===== src/rtl/pic_bus_pkg.sv =====
// Shared types and constants for the two-master PIC host-port arbiter.
package pic_bus_pkg;
  typedef enum logic [1:0] {
    IDLE = 2'd0,
    BUSY = 2'd1,
    DONE = 2'd2
  } arb_state_e;

  localparam int ADDR_W_DEF = 16;
  localparam int DATA_W_DEF = 32;

  // Read data returned on an aborted transfer; sliced to DATA_W (up to 64 bits).
  localparam int ERR_MAX_W = 64;
  localparam logic [ERR_MAX_W-1:0] ERR_RDATA = '1;
endpackage


===== src/rtl/pic_bus_arb_if.sv =====
// Bundle of both master ports and the PIC wrapper port seen by the arbiter.
interface pic_bus_arb_if
  import pic_bus_pkg::*;
#(
  parameter int ADDR_W = ADDR_W_DEF,
  parameter int DATA_W = DATA_W_DEF
);
  // Handshake: a master holds wen/ren (and address/data) stable until it sees a
  // one-cycle mN_ready; data_out and err are valid only in that ready cycle.
  // Toward the PIC, pic_wen/pic_ren stay high and stable until pic_ready.
  logic [ADDR_W-1:0] m0_address, m1_address;
  logic [DATA_W-1:0] m0_data_in, m1_data_in;
  logic              m0_wen, m1_wen, m0_ren, m1_ren;
  logic [DATA_W-1:0] m0_data_out, m1_data_out;
  logic              m0_ready, m1_ready, m0_err, m1_err;
  logic [ADDR_W-1:0] pic_address;
  logic [DATA_W-1:0] pic_data_in;
  logic              pic_wen, pic_ren;
  logic [DATA_W-1:0] pic_data_out;
  logic              pic_ready;

  modport master (
    output m0_address, m1_address, m0_data_in, m1_data_in,
    output m0_wen, m1_wen, m0_ren, m1_ren, pic_data_out, pic_ready,
    input  m0_data_out, m1_data_out, m0_ready, m1_ready, m0_err, m1_err,
    input  pic_address, pic_data_in, pic_wen, pic_ren
  );

  modport slave (
    input  m0_address, m1_address, m0_data_in, m1_data_in,
    input  m0_wen, m1_wen, m0_ren, m1_ren, pic_data_out, pic_ready,
    output m0_data_out, m1_data_out, m0_ready, m1_ready, m0_err, m1_err,
    output pic_address, pic_data_in, pic_wen, pic_ren
  );
endinterface


===== src/rtl/pic_rr_arb2.sv =====
// Two-input round-robin picker; the last-grant pointer lives in the parent.
module pic_rr_arb2 (
  input  logic [1:0] req_i,
  input  logic       last_i,
  output logic [1:0] gnt_o
);
  always_comb begin
    gnt_o = 2'b00;
    if (req_i == 2'b11) begin
      gnt_o = last_i ? 2'b01 : 2'b10;
    end else begin
      gnt_o = req_i;
    end
  end
endmodule


===== src/rtl/pic_bus_arb.sv =====
// Shares the PIC host port between two masters: round-robin grant, registered
// transfer toward the PIC, response routed to the owner, timeout abort.
module pic_bus_arb
  import pic_bus_pkg::*;
#(
  parameter int ADDR_W  = ADDR_W_DEF,
  parameter int DATA_W  = DATA_W_DEF,
  parameter int TIMEOUT = 255,
  parameter int TO_W    = 8
) (
  input  logic         clk,
  input  logic         reset_n,
  pic_bus_arb_if.slave bus,
  output arb_state_e   state_o
);
  // Abort fires in the BUSY cycle whose count is TIMEOUT-1, so the abort ready
  // appears TIMEOUT cycles after the strobe first went high.
  localparam logic [TO_W-1:0]   TO_LAST  = TO_W'(TIMEOUT - 1);
  localparam logic [DATA_W-1:0] ERR_DATA = ERR_RDATA[DATA_W-1:0];

  arb_state_e        state_q, state_d;
  logic              owner_q, owner_d;
  logic              last_q, last_d;
  logic [TO_W-1:0]   cnt_q, cnt_d;
  logic [ADDR_W-1:0] addr_q, addr_d;
  logic [DATA_W-1:0] wdata_q, wdata_d;
  logic              wen_q, wen_d, ren_q, ren_d;
  logic [1:0]        rdy_q, rdy_d, err_q, err_d;
  logic [DATA_W-1:0] rdata0_q, rdata0_d, rdata1_q, rdata1_d;

  logic [1:0]        req, gnt;
  logic              sel_wen, sel_ren, resp_err;
  logic [DATA_W-1:0] resp_data;

  assign req = {bus.m1_wen | bus.m1_ren, bus.m0_wen | bus.m0_ren};

  pic_rr_arb2 u_rr (
    .req_i  (req),
    .last_i (last_q),
    .gnt_o  (gnt)
  );

  always_comb begin
    state_d   = state_q;
    owner_d   = owner_q;
    last_d    = last_q;
    cnt_d     = cnt_q;
    addr_d    = addr_q;
    wdata_d   = wdata_q;
    wen_d     = wen_q;
    ren_d     = ren_q;
    rdy_d     = 2'b00;
    err_d     = 2'b00;
    rdata0_d  = rdata0_q;
    rdata1_d  = rdata1_q;
    sel_wen   = 1'b0;
    sel_ren   = 1'b0;
    resp_err  = 1'b0;
    resp_data = '0;
    unique case (state_q)
      IDLE: begin
        if (|gnt) begin
          owner_d = gnt[1];
          last_d  = gnt[1];
          addr_d  = gnt[1] ? bus.m1_address : bus.m0_address;
          wdata_d = gnt[1] ? bus.m1_data_in : bus.m0_data_in;
          sel_wen = gnt[1] ? bus.m1_wen : bus.m0_wen;
          sel_ren = gnt[1] ? bus.m1_ren : bus.m0_ren;
          wen_d   = sel_wen;
          ren_d   = ~sel_wen & sel_ren;
          cnt_d   = '0;
          state_d = BUSY;
        end
      end
      BUSY: begin
        cnt_d = cnt_q + 1'b1;
        // pic_ready takes priority over a timeout landing in the same cycle.
        if (bus.pic_ready || (cnt_q == TO_LAST)) begin
          resp_err  = ~bus.pic_ready;
          resp_data = bus.pic_ready ? (wen_q ? '0 : bus.pic_data_out) : ERR_DATA;
          rdy_d[owner_q] = 1'b1;
          err_d[owner_q] = resp_err;
          if (owner_q) rdata1_d = resp_data;
          else         rdata0_d = resp_data;
          wen_d   = 1'b0;
          ren_d   = 1'b0;
          state_d = DONE;
        end
      end
      DONE:    state_d = IDLE;
      default: state_d = IDLE;
    endcase
  end

  always_ff @(posedge clk or negedge reset_n) begin
    if (!reset_n) begin
      state_q  <= IDLE;
      owner_q  <= 1'b0;
      last_q   <= 1'b1;
      cnt_q    <= '0;
      addr_q   <= '0;
      wdata_q  <= '0;
      wen_q    <= 1'b0;
      ren_q    <= 1'b0;
      rdy_q    <= 2'b00;
      err_q    <= 2'b00;
      rdata0_q <= '0;
      rdata1_q <= '0;
    end else begin
      state_q  <= state_d;
      owner_q  <= owner_d;
      last_q   <= last_d;
      cnt_q    <= cnt_d;
      addr_q   <= addr_d;
      wdata_q  <= wdata_d;
      wen_q    <= wen_d;
      ren_q    <= ren_d;
      rdy_q    <= rdy_d;
      err_q    <= err_d;
      rdata0_q <= rdata0_d;
      rdata1_q <= rdata1_d;
    end
  end

  assign bus.pic_address = addr_q;
  assign bus.pic_data_in = wdata_q;
  assign bus.pic_wen     = wen_q;
  assign bus.pic_ren     = ren_q;
  assign bus.m0_ready    = rdy_q[0];
  assign bus.m1_ready    = rdy_q[1];
  assign bus.m0_err      = err_q[0];
  assign bus.m1_err      = err_q[1];
  assign bus.m0_data_out = rdata0_q;
  assign bus.m1_data_out = rdata1_q;
  assign state_o         = state_q;
endmodule


===== src/flat_wrapper.sv =====
// flat-port wrapper written by rule: the top's interface ports become plain ports
module pic_bus_arb_flat import pic_bus_pkg::*;
#(
  parameter int ADDR_W  = ADDR_W_DEF,
  parameter int DATA_W  = DATA_W_DEF,
  parameter int TIMEOUT = 255,
  parameter int TO_W    = 8
)
  (clk, reset_n, state_o, bus_m0_address, bus_m1_address, bus_m0_data_in, bus_m1_data_in, bus_m0_wen, bus_m1_wen, bus_m0_ren, bus_m1_ren, bus_pic_data_out, bus_pic_ready, bus_m0_data_out, bus_m1_data_out, bus_m0_ready, bus_m1_ready, bus_m0_err, bus_m1_err, bus_pic_address, bus_pic_data_in, bus_pic_wen, bus_pic_ren);
  pic_bus_arb_if #(.ADDR_W(ADDR_W), .DATA_W(DATA_W)) bus_i ();
  input  logic clk;
  input  logic reset_n;
  output arb_state_e state_o;
  input wire logic [$bits(bus_i.m0_address)-1:0] bus_m0_address;
  input wire logic [$bits(bus_i.m1_address)-1:0] bus_m1_address;
  input wire logic [$bits(bus_i.m0_data_in)-1:0] bus_m0_data_in;
  input wire logic [$bits(bus_i.m1_data_in)-1:0] bus_m1_data_in;
  input wire logic [$bits(bus_i.m0_wen)-1:0] bus_m0_wen;
  input wire logic [$bits(bus_i.m1_wen)-1:0] bus_m1_wen;
  input wire logic [$bits(bus_i.m0_ren)-1:0] bus_m0_ren;
  input wire logic [$bits(bus_i.m1_ren)-1:0] bus_m1_ren;
  input wire logic [$bits(bus_i.pic_data_out)-1:0] bus_pic_data_out;
  input wire logic [$bits(bus_i.pic_ready)-1:0] bus_pic_ready;
  output wire logic [$bits(bus_i.m0_data_out)-1:0] bus_m0_data_out;
  output wire logic [$bits(bus_i.m1_data_out)-1:0] bus_m1_data_out;
  output wire logic [$bits(bus_i.m0_ready)-1:0] bus_m0_ready;
  output wire logic [$bits(bus_i.m1_ready)-1:0] bus_m1_ready;
  output wire logic [$bits(bus_i.m0_err)-1:0] bus_m0_err;
  output wire logic [$bits(bus_i.m1_err)-1:0] bus_m1_err;
  output wire logic [$bits(bus_i.pic_address)-1:0] bus_pic_address;
  output wire logic [$bits(bus_i.pic_data_in)-1:0] bus_pic_data_in;
  output wire logic [$bits(bus_i.pic_wen)-1:0] bus_pic_wen;
  output wire logic [$bits(bus_i.pic_ren)-1:0] bus_pic_ren;
  assign bus_i.m0_address = bus_m0_address;
  assign bus_i.m1_address = bus_m1_address;
  assign bus_i.m0_data_in = bus_m0_data_in;
  assign bus_i.m1_data_in = bus_m1_data_in;
  assign bus_i.m0_wen = bus_m0_wen;
  assign bus_i.m1_wen = bus_m1_wen;
  assign bus_i.m0_ren = bus_m0_ren;
  assign bus_i.m1_ren = bus_m1_ren;
  assign bus_i.pic_data_out = bus_pic_data_out;
  assign bus_i.pic_ready = bus_pic_ready;
  assign bus_m0_data_out = bus_i.m0_data_out;
  assign bus_m1_data_out = bus_i.m1_data_out;
  assign bus_m0_ready = bus_i.m0_ready;
  assign bus_m1_ready = bus_i.m1_ready;
  assign bus_m0_err = bus_i.m0_err;
  assign bus_m1_err = bus_i.m1_err;
  assign bus_pic_address = bus_i.pic_address;
  assign bus_pic_data_in = bus_i.pic_data_in;
  assign bus_pic_wen = bus_i.pic_wen;
  assign bus_pic_ren = bus_i.pic_ren;
  pic_bus_arb #(.ADDR_W(ADDR_W), .DATA_W(DATA_W), .TIMEOUT(TIMEOUT), .TO_W(TO_W)) u_core (.clk(clk), .reset_n(reset_n), .bus(bus_i), .state_o(state_o));
endmodule

===== config.mk =====
export PLATFORM = ihp-sg13g2
export DESIGN_NAME = pic_bus_arb_flat
export DESIGN_NICKNAME = d
export VERILOG_FILES = /design/src/rtl/pic_bus_pkg.sv /design/src/rtl/pic_bus_arb_if.sv /design/src/rtl/pic_rr_arb2.sv /design/src/rtl/pic_bus_arb.sv /design/src/flat_wrapper.sv
export SDC_FILE = /design/constraint.sdc
export NUM_CORES = 1
export LEC_CHECK = 0
export BUFFER_PORTS_ARGS = -buffer_cell sg13g2_buf_2
export CORE_ASPECT_RATIO = 1.1
export CORE_UTILIZATION = 53
export CTS_CLUSTER_SIZE = 6
export DETAILED_ROUTE_END_ITERATION = 10
export PLACE_DENSITY_LB_ADDON = 0.2
export SLEW_MARGIN = 20
export SYNTH_ARGS = -nofsm -noshare
export SYNTH_HDL_FRONTEND = slang
export SYNTH_SLANG_ARGS = --single-unit
export TNS_END_PERCENT = 1

===== constraint.sdc =====
create_clock -name clk -period 2.1 [get_ports clk]
set_input_delay 0.21 -clock clk [delete_from_list [all_inputs] [get_ports clk]]
set_output_delay 0.21 -clock clk [all_outputs]
set_load 0.03 [all_outputs]

==> impl_metrics.yaml, run 1 <==
status:
  outcome: "finished with violations"
  violations: "max-fanout violations"
detailed_routing:
  vias_per_cell: 5.92
  drt-wirelength-per-cell_um: 29.6
  drt_iter0_markers: 276
  ant_nets: 0
  wl_um: 27100
  firstDrtPassIters: 4
  via_count: 5414
  route.detailed.drc: 0
logic_synthesis:
  synth_top_cell_by_area: "dfrbpq_1"
  synth_area_sq_um: 10100
  synth_top_area_share_pct: 63.3
  synth_fp_nets: 689
  ys_ff_latch: 130
  postSynthAreaPerCell_sq_um: 18.2
  ys_warn_count: 1
  syn_inst: 554
  synth_area_leaders: "dfrbpq_1 (63%), a22oi_1 (12%), nand2_1 (7.6%)"
  synth.distinct_cells: 27
  synth_seq_area_share_pct: 63.3
hold_path:
  hold_depth: 3
  holdPathEnd: "u_core.bus.pic_data_in[30]$_DFFE_PN0P_"
  hold_start: "bus_m1_data_in[30]"
  hold_path_class: "input port to register"
power:
  p_leak_uw: 0.385
  total_power_uw: 11800
  power_density_nw_per_um2: 817
  peakVddDrop_uv: 7700
global_routing:
  grt_pass1_vias: 5663
  grt-ovfl-total: 0
  grt_antenna_before_repair: 0
  grt_max_degree: 17
  grt_first_pass_wirelength_um: 40000
  grt_use_total_pct: 12.0
critical_path:
  r2r_setup_slack_ns: 0.53
  cp_data_arrival_time_ns: 1.79
  startpoint_type: "register"
  worstReg2RegEnd: "u_core.bus.m0_data_out[24]$_DFFE_PN0P_"
  path_class: "register to register"
  endpoint_kind: "register"
  crit_fanout: 8
  critPathRequiredTime_ns: 2.32
  rr_startpoint: "u_core.cnt_q[4]$_DFFE_PN0P_"
  r2r_cells: 6
sta:
  slew_headroom_pct: 82.8
  drv_fanout: 1
  whs_ns: 0.0114
  setup-tns-final_ns: 0
  drv_slew: 0
  rsz0062_at_grt: "no"
  finalCriticalPeriod_ns: 1.57
  setup-violations-final: 0
  clock_skew_ns: 0.00533
  tightest_slew_ns: 0.430
  period_share_pct: 74.7
  max_freq_mhz: 637
  hold_viol_final: 0
cts:
  cts.sinks: 130
  cts_resized: 0
  cts_tree: "done"
  path_clk_slew_ns: 0.02
  cts_buffer_depth: 3
  clk_latency_ns: 0.36
  cts_buffers: 49
  cts_root_buffer: "buf_8"
  htree_levels: 5
floorplanning:
  core-area_sq_um: 18300
  die_w_um: 166
  start_util_pct: 54.9
  die_area_sq_um: 29900
  tap_cells: 0
  pin_count: 255
  die_h_um: 180
  rows: 37
placement:
  io_buffers: 254
  dp_hpwl_um: 19900
  place.gp.congestion: 0.602
layout:
  diodes: 0
  fillers: 684
  area_growth_pct: 43.4
  final_util_pct: 78.8
  nets: 1050
  drive_above_1_share_pct: 34.3
job:
  maxCapViolCount: 0
layout make-up:
class	count	area [sq um]	area share [%]
clock buffers	49	1500	10.4
clock inverters	2	10.9	0.0754
repair buffers	351	3270	22.6
inverters	76	414	2.86
flip-flops and latches	130	6370	44.1
multi-input cells	307	2880	19.9
kinds of logic (layout without fill, tap and decap cells):
| family | count (synthesis) | after routing | synth area share, % |
|---|---|---|---|
| buffers and inverters | 117 | 478 | 8.18 |
| AO/OA/AOI/OAI | 137 | 137 | 14.7 |
| multiplexers | 1 | 1 | 0.180 |
| AND/OR/NAND/NOR | 169 | 169 | 13.7 |
| flip-flops | 130 | 130 | 63.3 |
cell usage after synthesis, drive strengths merged:
cell type and count:
nand4 2, nand3 5, a221oi 3, inv 76, nor3 4, nand2b 33
buf 41, nand2 105, a22oi 112, a21o 5, or3 3, o21ai 12
and3 1, mux2 1, nor4 2, nor2 4, or4 2, and2 4
nor2b 1, dfrbpq 130, or2 3, a21oi 5
critical path, stage by stage (launching register included):
cell and delay (ns):
dfrbpq_1 0.21, nand4_1 0.20, nor4_1 0.27, o21ai_1 0.28, buf_2 0.18, buf_1 0.17, a22oi_1 0.12
timing repair:
| item | CTS | global route |
|---|---|---|
| setup buffers | 0 | 0 |
| endpoints found under the hold margin | 20 | 7 |
| endpoints found under the setup margin | 0 | 0 |
| hold buffers | 20 | 7 |
report_power, final:
part | switching, uW | internal [uW]
sequential | 454 | 4880
clock | 898 | 2260
combinational | 2110 | 1210
total | 3460 | 8340
sequential cells by signal, summed over array words and instances, names as in the netlist, 2 cells and up:
name,count
u_core.state_o,2
u_core.bus.pic_address,16
u_core.err_q,2
u_core.bus.m1_data_out,32
u_core.bus.m0_data_out,32
u_core.rdy_q,2
u_core.bus.pic_data_in,32
u_core.cnt_q,8
per-layer routing:
metal	global-route usage, %	share of wire, %	vias to the layer above	routed length (um)
Metal3	19.5	47	137	12700
Metal2	29.4	49	2575	13400
Metal5	0	0.063	-	17
Metal4	0.457	3.6	2	965
Metal1	-	-	2700	-
metrics by stage:
stage	cell area [sq um]	instances	setup slack [ns]
floorplan	10100	554	0.982
global placement	12500	837	0.696
detailed placement	12500	837	0.594
CTS	14300	908	0.564
global route	14400	915	0.424
finish	14400	915	0.531
layout by cell type, fill, tap and decap left out, types with 4 or more instances in the layout:
| cell | count |
|---|---|
| buf_2 | 263 |
| a21o_1 | 5 |
| o21ai_1 | 12 |
| dfrbpq_1 | 130 |
| inv_1 | 78 |
| nand3_1 | 5 |
| buf_16 | 16 |
| a22oi_1 | 112 |
| nand2b_1 | 33 |
| and2_1 | 4 |
| nand2_1 | 105 |
| buf_8 | 33 |
| buf_1 | 61 |
| dlygate4sd3_1 | 27 |
| a21oi_1 | 5 |
how the worst max path moves through the flow:
stage	startpoint	to	slack (ns)	cells past startpoint
final	u_core.cnt_q[4]$_DFFE_PN0P_	u_core.bus.m0_data_out[24]$_DFFE_PN0P_	0.53	6
after global routing	u_core.cnt_q[5]$_DFFE_PN0P_	u_core.bus.m0_data_out[26]$_DFFE_PN0P_	0.42	6
after CTS	u_core.cnt_q[5]$_DFFE_PN0P_	u_core.bus.m0_data_out[24]$_DFFE_PN0P_	0.56	6
after detailed placement	u_core.cnt_q[4]$_DFFE_PN0P_	u_core.bus.m0_data_out[29]$_DFFE_PN0P_	0.59	6
after global placement	bus_m1_ren	u_core.bus.pic_data_in[27]$_DFFE_PN0P_	0.70	7
after floorplan	u_core.state_o[0]$_DFFE_PN0P_	u_core.bus.m1_data_out[10]$_DFFE_PN0P_	0.98	7
(Power assumes the default switching activity.)
==> run 2, diff against run 1 <==
--- a/config.mk
+++ b/config.mk
@@ -7,7 +7,7 @@
 export LEC_CHECK = 0
 export BUFFER_PORTS_ARGS = -buffer_cell sg13g2_buf_2
 export CORE_ASPECT_RATIO = 1.1
-export CORE_UTILIZATION = 53
+export CORE_UTILIZATION = 44
 export CTS_CLUSTER_SIZE = 6
 export DETAILED_ROUTE_END_ITERATION = 10
 export PLACE_DENSITY_LB_ADDON = 0.2
==> constraint.sdc (replaced) <==
create_clock -name clk -period 1.26 [get_ports clk]
set_input_delay 0.126 -clock clk [delete_from_list [all_inputs] [get_ports clk]]
set_output_delay 0.126 -clock clk [all_outputs]
set_load 0.03 [all_outputs]
==> run 2 against run 1 <==
  * The flow still finishes with violations (max-fanout violations)
  * Sequential share of layout area is 5.2 points lower
  * Fmax is 30% higher
  * Utilization is 5.3 points lower
  * Die area is 16% higher
  * Non-clock buffer count is 125 higher
  * Sequential power is 68% higher
  * Clock-buffer cell count stayed put
  * Power is 71% higher
  * Combinational power is 80% higher
  * Critical path depth stayed put
  * Cell area is 13% higher
  * Largest cell class unchanged
  * Largest power group unchanged
  * Highest routed layer unchanged
==> impl_metrics.yaml, run 2 (same netlist as run 1, synthesis figures left out) <==
status:
  outcome: "finished with violations"
  violations: "max-fanout violations"
global_routing:
  grt_first_pass_wirelength_um: 48000
  grt-ovfl-total: 0
  grt_antenna_before_repair: 0
  grt_use_total_pct: 12.3
  grt_max_degree: 17
  grt_pass1_vias: 6479
detailed_routing:
  vias_per_cell: 5.87
  drt-wirelength-per-cell_um: 31.1
  drt_iter0_markers: 406
  ant_nets: 0
  via_count: 6109
  firstDrtPassIters: 4
  route.detailed.drc: 0
  wl_um: 32300
floorplanning:
  die_h_um: 194
  rows: 41
  start_util_pct: 45.3
  core-area_sq_um: 22200
  die_w_um: 179
  pin_count: 255
  tap_cells: 0
  die_area_sq_um: 34700
sta:
  drv_slew: 0
  finalCriticalPeriod_ns: 1.21
  slew_headroom_pct: 90.8
  clock_skew_ns: 0.00786
  max_freq_mhz: 826
  setup-tns-final_ns: 0
  whs_ns: 0.0677
  worst_slack_ns: 0.0488
  rsz0062_at_grt: "yes"
  setup-violations-final: 0
  tightest_slew_ns: 0.231
  period_share_pct: 96.1
  hold_viol_final: 0
  drv_fanout: 1
layout:
  final_common_cell: "buf_2"
  multi_input_area_sq_um: 2890
  nets: 1175
  final_util_pct: 73.6
  final_cell_mix: "buf_2 (273), dfrbpq_1 (130), dlygate4sd3_1 (129), a22oi_1 (112), nand2_1 (105)"
  seqCellArea_sq_um: 6370
  diodes: 0
  fillers: 845
  area_growth_pct: 62.5
  drive_above_1_share_pct: 31.8
cts:
  htree_levels: 5
  cts_buffer_depth: 3
  path_clk_slew_ns: 0.02
  clk_latency_ns: 0.37
  cts.sinks: 130
  cts_root_buffer: "buf_8"
  cts_tree: "done"
  cts_buffers: 49
power:
  power_density_nw_per_um2: 1230
  p_leak_uw: 0.553
  peakVddDrop_uv: 12500
  total_power_uw: 20200
critical_path:
  r2r_cells: 6
  slowest_stage: "dfrbpq_1"
  path_class: "register to register"
  cp_data_arrival_time_ns: 1.44
  crit_fanout: 8
  cp_top_family: "simple AND/OR/NAND/NOR gates"
  startpoint_type: "register"
  endpoint_kind: "register"
  cp-startpoint: "u_core.state_o[0]$_DFFE_PN0P_"
  r2r_setup_slack_ns: 0.05
  worstReg2RegEnd: "u_core.bus.pic_data_in[6]$_DFFE_PN0P_"
  path_cells: "or2_1 > a221oi_1 > buf_4 > buf_2 > nand2_1 > nand2_1"
  cpMostUsedCell: "nand2_1"
  rr_startpoint: "u_core.state_o[0]$_DFFE_PN0P_"
  path_buf_inv: 2
  cpPeakStageDelay_ns: 0.23
  critPathRequiredTime_ns: 1.49
hold_path:
  hold_start: "bus_m0_ren"
  hold_depth: 4
  holdPathEnd: "u_core.bus.pic_ren$_DFFE_PN0P_"
  hold_path_class: "input port to register"
placement:
  place.gp.congestion: 0.599
  dp_hpwl_um: 20900
  io_buffers: 254
  pre_cts_slack_ns: -0.0107
job:
  maxCapViolCount: 0
## run 2: changes by cell type in the layout (fill, tap and decap cells not counted)
cell / previous run / this run
buf_1: 61 / 69
dlygate4sd3_1: 27 / 129
buf_8: 33 / 35
nor4_1: 2 / 1
nor4_2: 0 / 1
a21o_1: 5 / 4
buf_2: 263 / 273
a21o_2: 0 / 1
buf_4: 0 / 3
## run 2: area by class of cell
class,count,share of cell area (%)
timing repair buffer,476,31.6
clock inverter,2,0.0665
multi-input combinational,307,17.7
inverter,76,2.53
clock buffer,49,9.19
sequential,130,38.9
## run 2: where the power goes
part / internal, uW / total, uW / switching [uW]
Clock: 3760 / 5280 / 1520
Sequential: 8130 / 8950 / 816
Combinational: 2270 / 5970 / 3700
## run 2: repair_timing
| action | 4_1_cts | 5_1_grt |
|---|---|---|
| setup buffers | 0 | 1 |
| hold endpoints to repair | 114 | 0 |
| pin swaps | 0 | 1 |
| hold buffers | 129 | 0 |
| gates resized for setup | 2 | 12 |
| endpoints found under the setup margin | 5 | 76 |
## run 2: worst register-to-register path, delay by kind of cell, from the launching register on
kind / cells / stage delay, ns
and+or+nand+nor: 3 / 0.34
AOI/OAI and AO/OA: 1 / 0.17
DFF: 1 / 0.23
buffers and inverters: 2 / 0.34
## run 2: metrics by stage
step                      cells  instance area, sq um
after floorplan             554                 10100
after global placement      859                 12700
after detailed placement    859                 12700
after CTS                  1039                 16300
after global routing       1040                 16400
final                      1040                 16400
## run 2: worst max path at each step
stage / endpoint / cells after the start
6_report: u_core.bus.pic_data_in[6]$_DFFE_PN0P_ / 6
3_3_place_gp: u_core.bus.m1_data_out[18]$_DFFE_PN0P_ / 5
4_1_cts: u_core.bus.m0_data_out[29]$_DFFE_PN0P_ / 6
5_1_grt: u_core.bus.pic_data_in[6]$_DFFE_PN0P_ / 6
3_5_place_dp: u_core.bus.m1_data_out[5]$_DFFE_PN0P_ / 5
2_1_floorplan: u_core.bus.m1_data_out[10]$_DFFE_PN0P_ / 7
## run 2: metal layers
metal	vias up	track usage [%]	wire length, um
Metal1	2956	-	-
Metal2	2909	30.4	16100
Metal4	6	0.776	1490
Metal5	-	0.114	61
Metal3	238	19.2	14700
==> run 3, diff against run 2 <==
--- a/config.mk
+++ b/config.mk
@@ -10,7 +10,7 @@
 export CORE_UTILIZATION = 44
 export CTS_CLUSTER_SIZE = 6
 export DETAILED_ROUTE_END_ITERATION = 10
-export PLACE_DENSITY_LB_ADDON = 0.2
+export PLACE_DENSITY = 0.77
 export SLEW_MARGIN = 20
 export SYNTH_ARGS = -nofsm -noshare
 export SYNTH_HDL_FRONTEND = slang
==> run 3 against run 2 <==
  * The flow still finishes with violations (max-fanout violations)
  * First-iteration DRC count is 26% higher
  * Non-clock buffer count is 7 lower
  * Largest cell class unchanged
  * Clock skew is 0.0022 ns lower
  * Cell count is 0.67% lower
  * Routed wire length is 2.9% higher
  * Clock-buffer cell count stayed put
  * Via count is 2.8% higher
  * Critical path type unchanged
  * Register-to-register slack worse by 0.02 ns
  * Sequential share of layout area is 0.050 points higher
  * Setup slack worse by 0.015 ns
==> impl_metrics.yaml, run 3 (same netlist as run 1, synthesis figures left out) <==
status:
  outcome: "finished with violations"
  violations: "max-fanout violations"
placement:
  dpl.cell_count: 851
  place_area_sq_um: 12700
  io_buffers: 254
  place.gp.congestion: 0.621
  dp_hpwl_um: 20600
hold_path:
  hold_path_class: "input port to asynchronous set/reset pin"
cts:
  cts_tree: "done"
  cts_root_buffer: "buf_8"
  cts.sinks: 130
  clk_latency_ns: 0.36
  htree_levels: 5
  path_clk_slew_ns: 0.03
  cts_buffer_depth: 3
  cts_buffers: 49
floorplanning:
  die_h_um: 194
  pin_count: 255
  tap_cells: 0
  start_util_pct: 45.3
  die_w_um: 179
  rows: 41
  core-area_sq_um: 22200
  die_area_sq_um: 34700
global_routing:
  grt_antenna_before_repair: 0
  grt-ovfl-total: 0
  grt_max_degree: 17
  grt_first_pass_wirelength_um: 49000
  grt_pass1_vias: 6443
  grt_use_total_pct: 12.7
layout:
  final_util_pct: 73.5
  fin_area_sq_um: 16300
  area_growth_pct: 62.3
  drive_above_1_share_pct: 32.9
  fillers: 825
  instances_no_fill: 1033
  multi_input_area_sq_um: 2890
  final_common_cell: "buf_2"
  diodes: 0
  nets: 1168
  seqCellArea_sq_um: 6370
  final_cell_mix: "buf_2 (278), dlygate4sd3_1 (129), dfrbpq_1 (129), a22oi_1 (112), nand2_1 (105)"
sta:
  drv_slew: 0
  drv_fanout: 1
  setup-violations-final: 0
  clock_skew_ns: 0.00567
  hold_viol_final: 0
  tightest_slew_ns: 0.347
  period_share_pct: 97.3
  slew_headroom_pct: 86.2
  finalCriticalPeriod_ns: 1.23
  setup-tns-final_ns: 0
  max_freq_mhz: 816
  rsz0062_at_grt: "yes"
detailed_routing:
  via_count: 6280
  firstDrtPassIters: 5
  wl_metal2_um: 16100
  route.detailed.drc: 0
  wl_um: 33300
  wl_metal3_um: 14800
  vias_per_cell: 6.08
  route.metal4.wl_um: 2320
  drt-wirelength-per-cell_um: 32.2
  ant_nets: 0
  drt_iter0_markers: 510
critical_path:
  endpoint_kind: "register"
  startpoint_type: "register"
  critPathRequiredTime_ns: 1.49
  cp_data_arrival_time_ns: 1.45
  r2r_cells: 6
  crit_fanout: 8
  path_class: "register to register"
  cpMostUsedCell: "buf_4"
  cpPeakStageDelay_ns: 0.24
  path_cells: "or2_1 > a221oi_1 > buf_4 > buf_4 > a22oi_1 > nand2_1"
  slowest_stage: "dfrbpq_1"
power:
  power_density_nw_per_um2: 1240
  total_power_uw: 20300
  p_leak_uw: 0.558
  peakVddDrop_uv: 26400
job:
  maxCapViolCount: 0
-- run 3: worst paths after layout --
| kind | to | slack, ns | startpoint |
|---|---|---|---|
| worst max-delay path | u_core.bus.pic_address[12]$_DFFE_PN0P_ | 0.03 | u_core.state_o[0]$_DFFE_PN0P_ |
| min in group clk | u_core.bus.pic_ren$_DFFE_PN0P_ | 0.08 | bus_m1_ren |
| worst max register to register | u_core.bus.pic_address[12]$_DFFE_PN0P_ | 0.03 | u_core.state_o[0]$_DFFE_PN0P_ |
| worst min register to register | u_core.bus.m1_data_out[28]$_DFFE_PN0P_ | 0.30 | u_core.bus.m1_data_out[28]$_DFFE_PN0P_ |
| max in group asynchronous | u_core.bus.pic_data_in[17]$_DFFE_PN0P_ | 0.75 | reset_n |
| worst min-delay path | u_core.bus.pic_data_in[1]$_DFFE_PN0P_ | 0.02 | reset_n |
-- run 3: report_power, final --
| group | internal, uW | switching (uW) |
|---|---|---|
| Combinational | 2280 | 3790 |
| Sequential | 8140 | 813 |
| Clock | 3760 | 1500 |
| Total | 14200 | 6110 |
-- run 3: timing repair --
item                                   in CTS  in global routing
endpoints found under the hold margin     113                  0
setup endpoints to repair                   0                 76
hold buffers                              129                  0
gates resized for setup                     0                 12
setup buffers                               0                  2
-- run 3: cell type report --
cell class,count,area share [%]
multi-input cells,307,17.7
inverters,76,2.53
flip-flops and latches,130,39.0
repair buffers,469,31.5
clock inverters,2,0.0666
clock buffers,49,9.20
-- run 3: per-stage QoR --
step	setup slack, ns	hold WS (ns)
detailed placement	0.0343	0.288
global placement	0.0901	0.284
finish	0.0338	0.0194
global route	-0.0299	0.0152
CTS	0.00315	0.00953
floorplan	0.142	0.185
-- run 3: critical path: cells and delay by family (launching register included) --
family / cells / cell delay [ns]
buffers and inverters: 2 / 0.35
AND/OR/NAND/NOR: 2 / 0.25
flip-flops: 1 / 0.24
AO/OA/AOI/OAI: 2 / 0.27
-- run 3: per-layer routing --
| layer | part of all wire (%) | global-route usage, % | vias to the layer above |
|---|---|---|---|
| Metal3 | 44 | 19.5 | 342 |
| Metal5 | 0.11 | 0 | - |
| Metal2 | 48 | 31.3 | 2982 |
| Metal1 | - | - | 2946 |
| Metal4 | 7.0 | 1.51 | 10 |
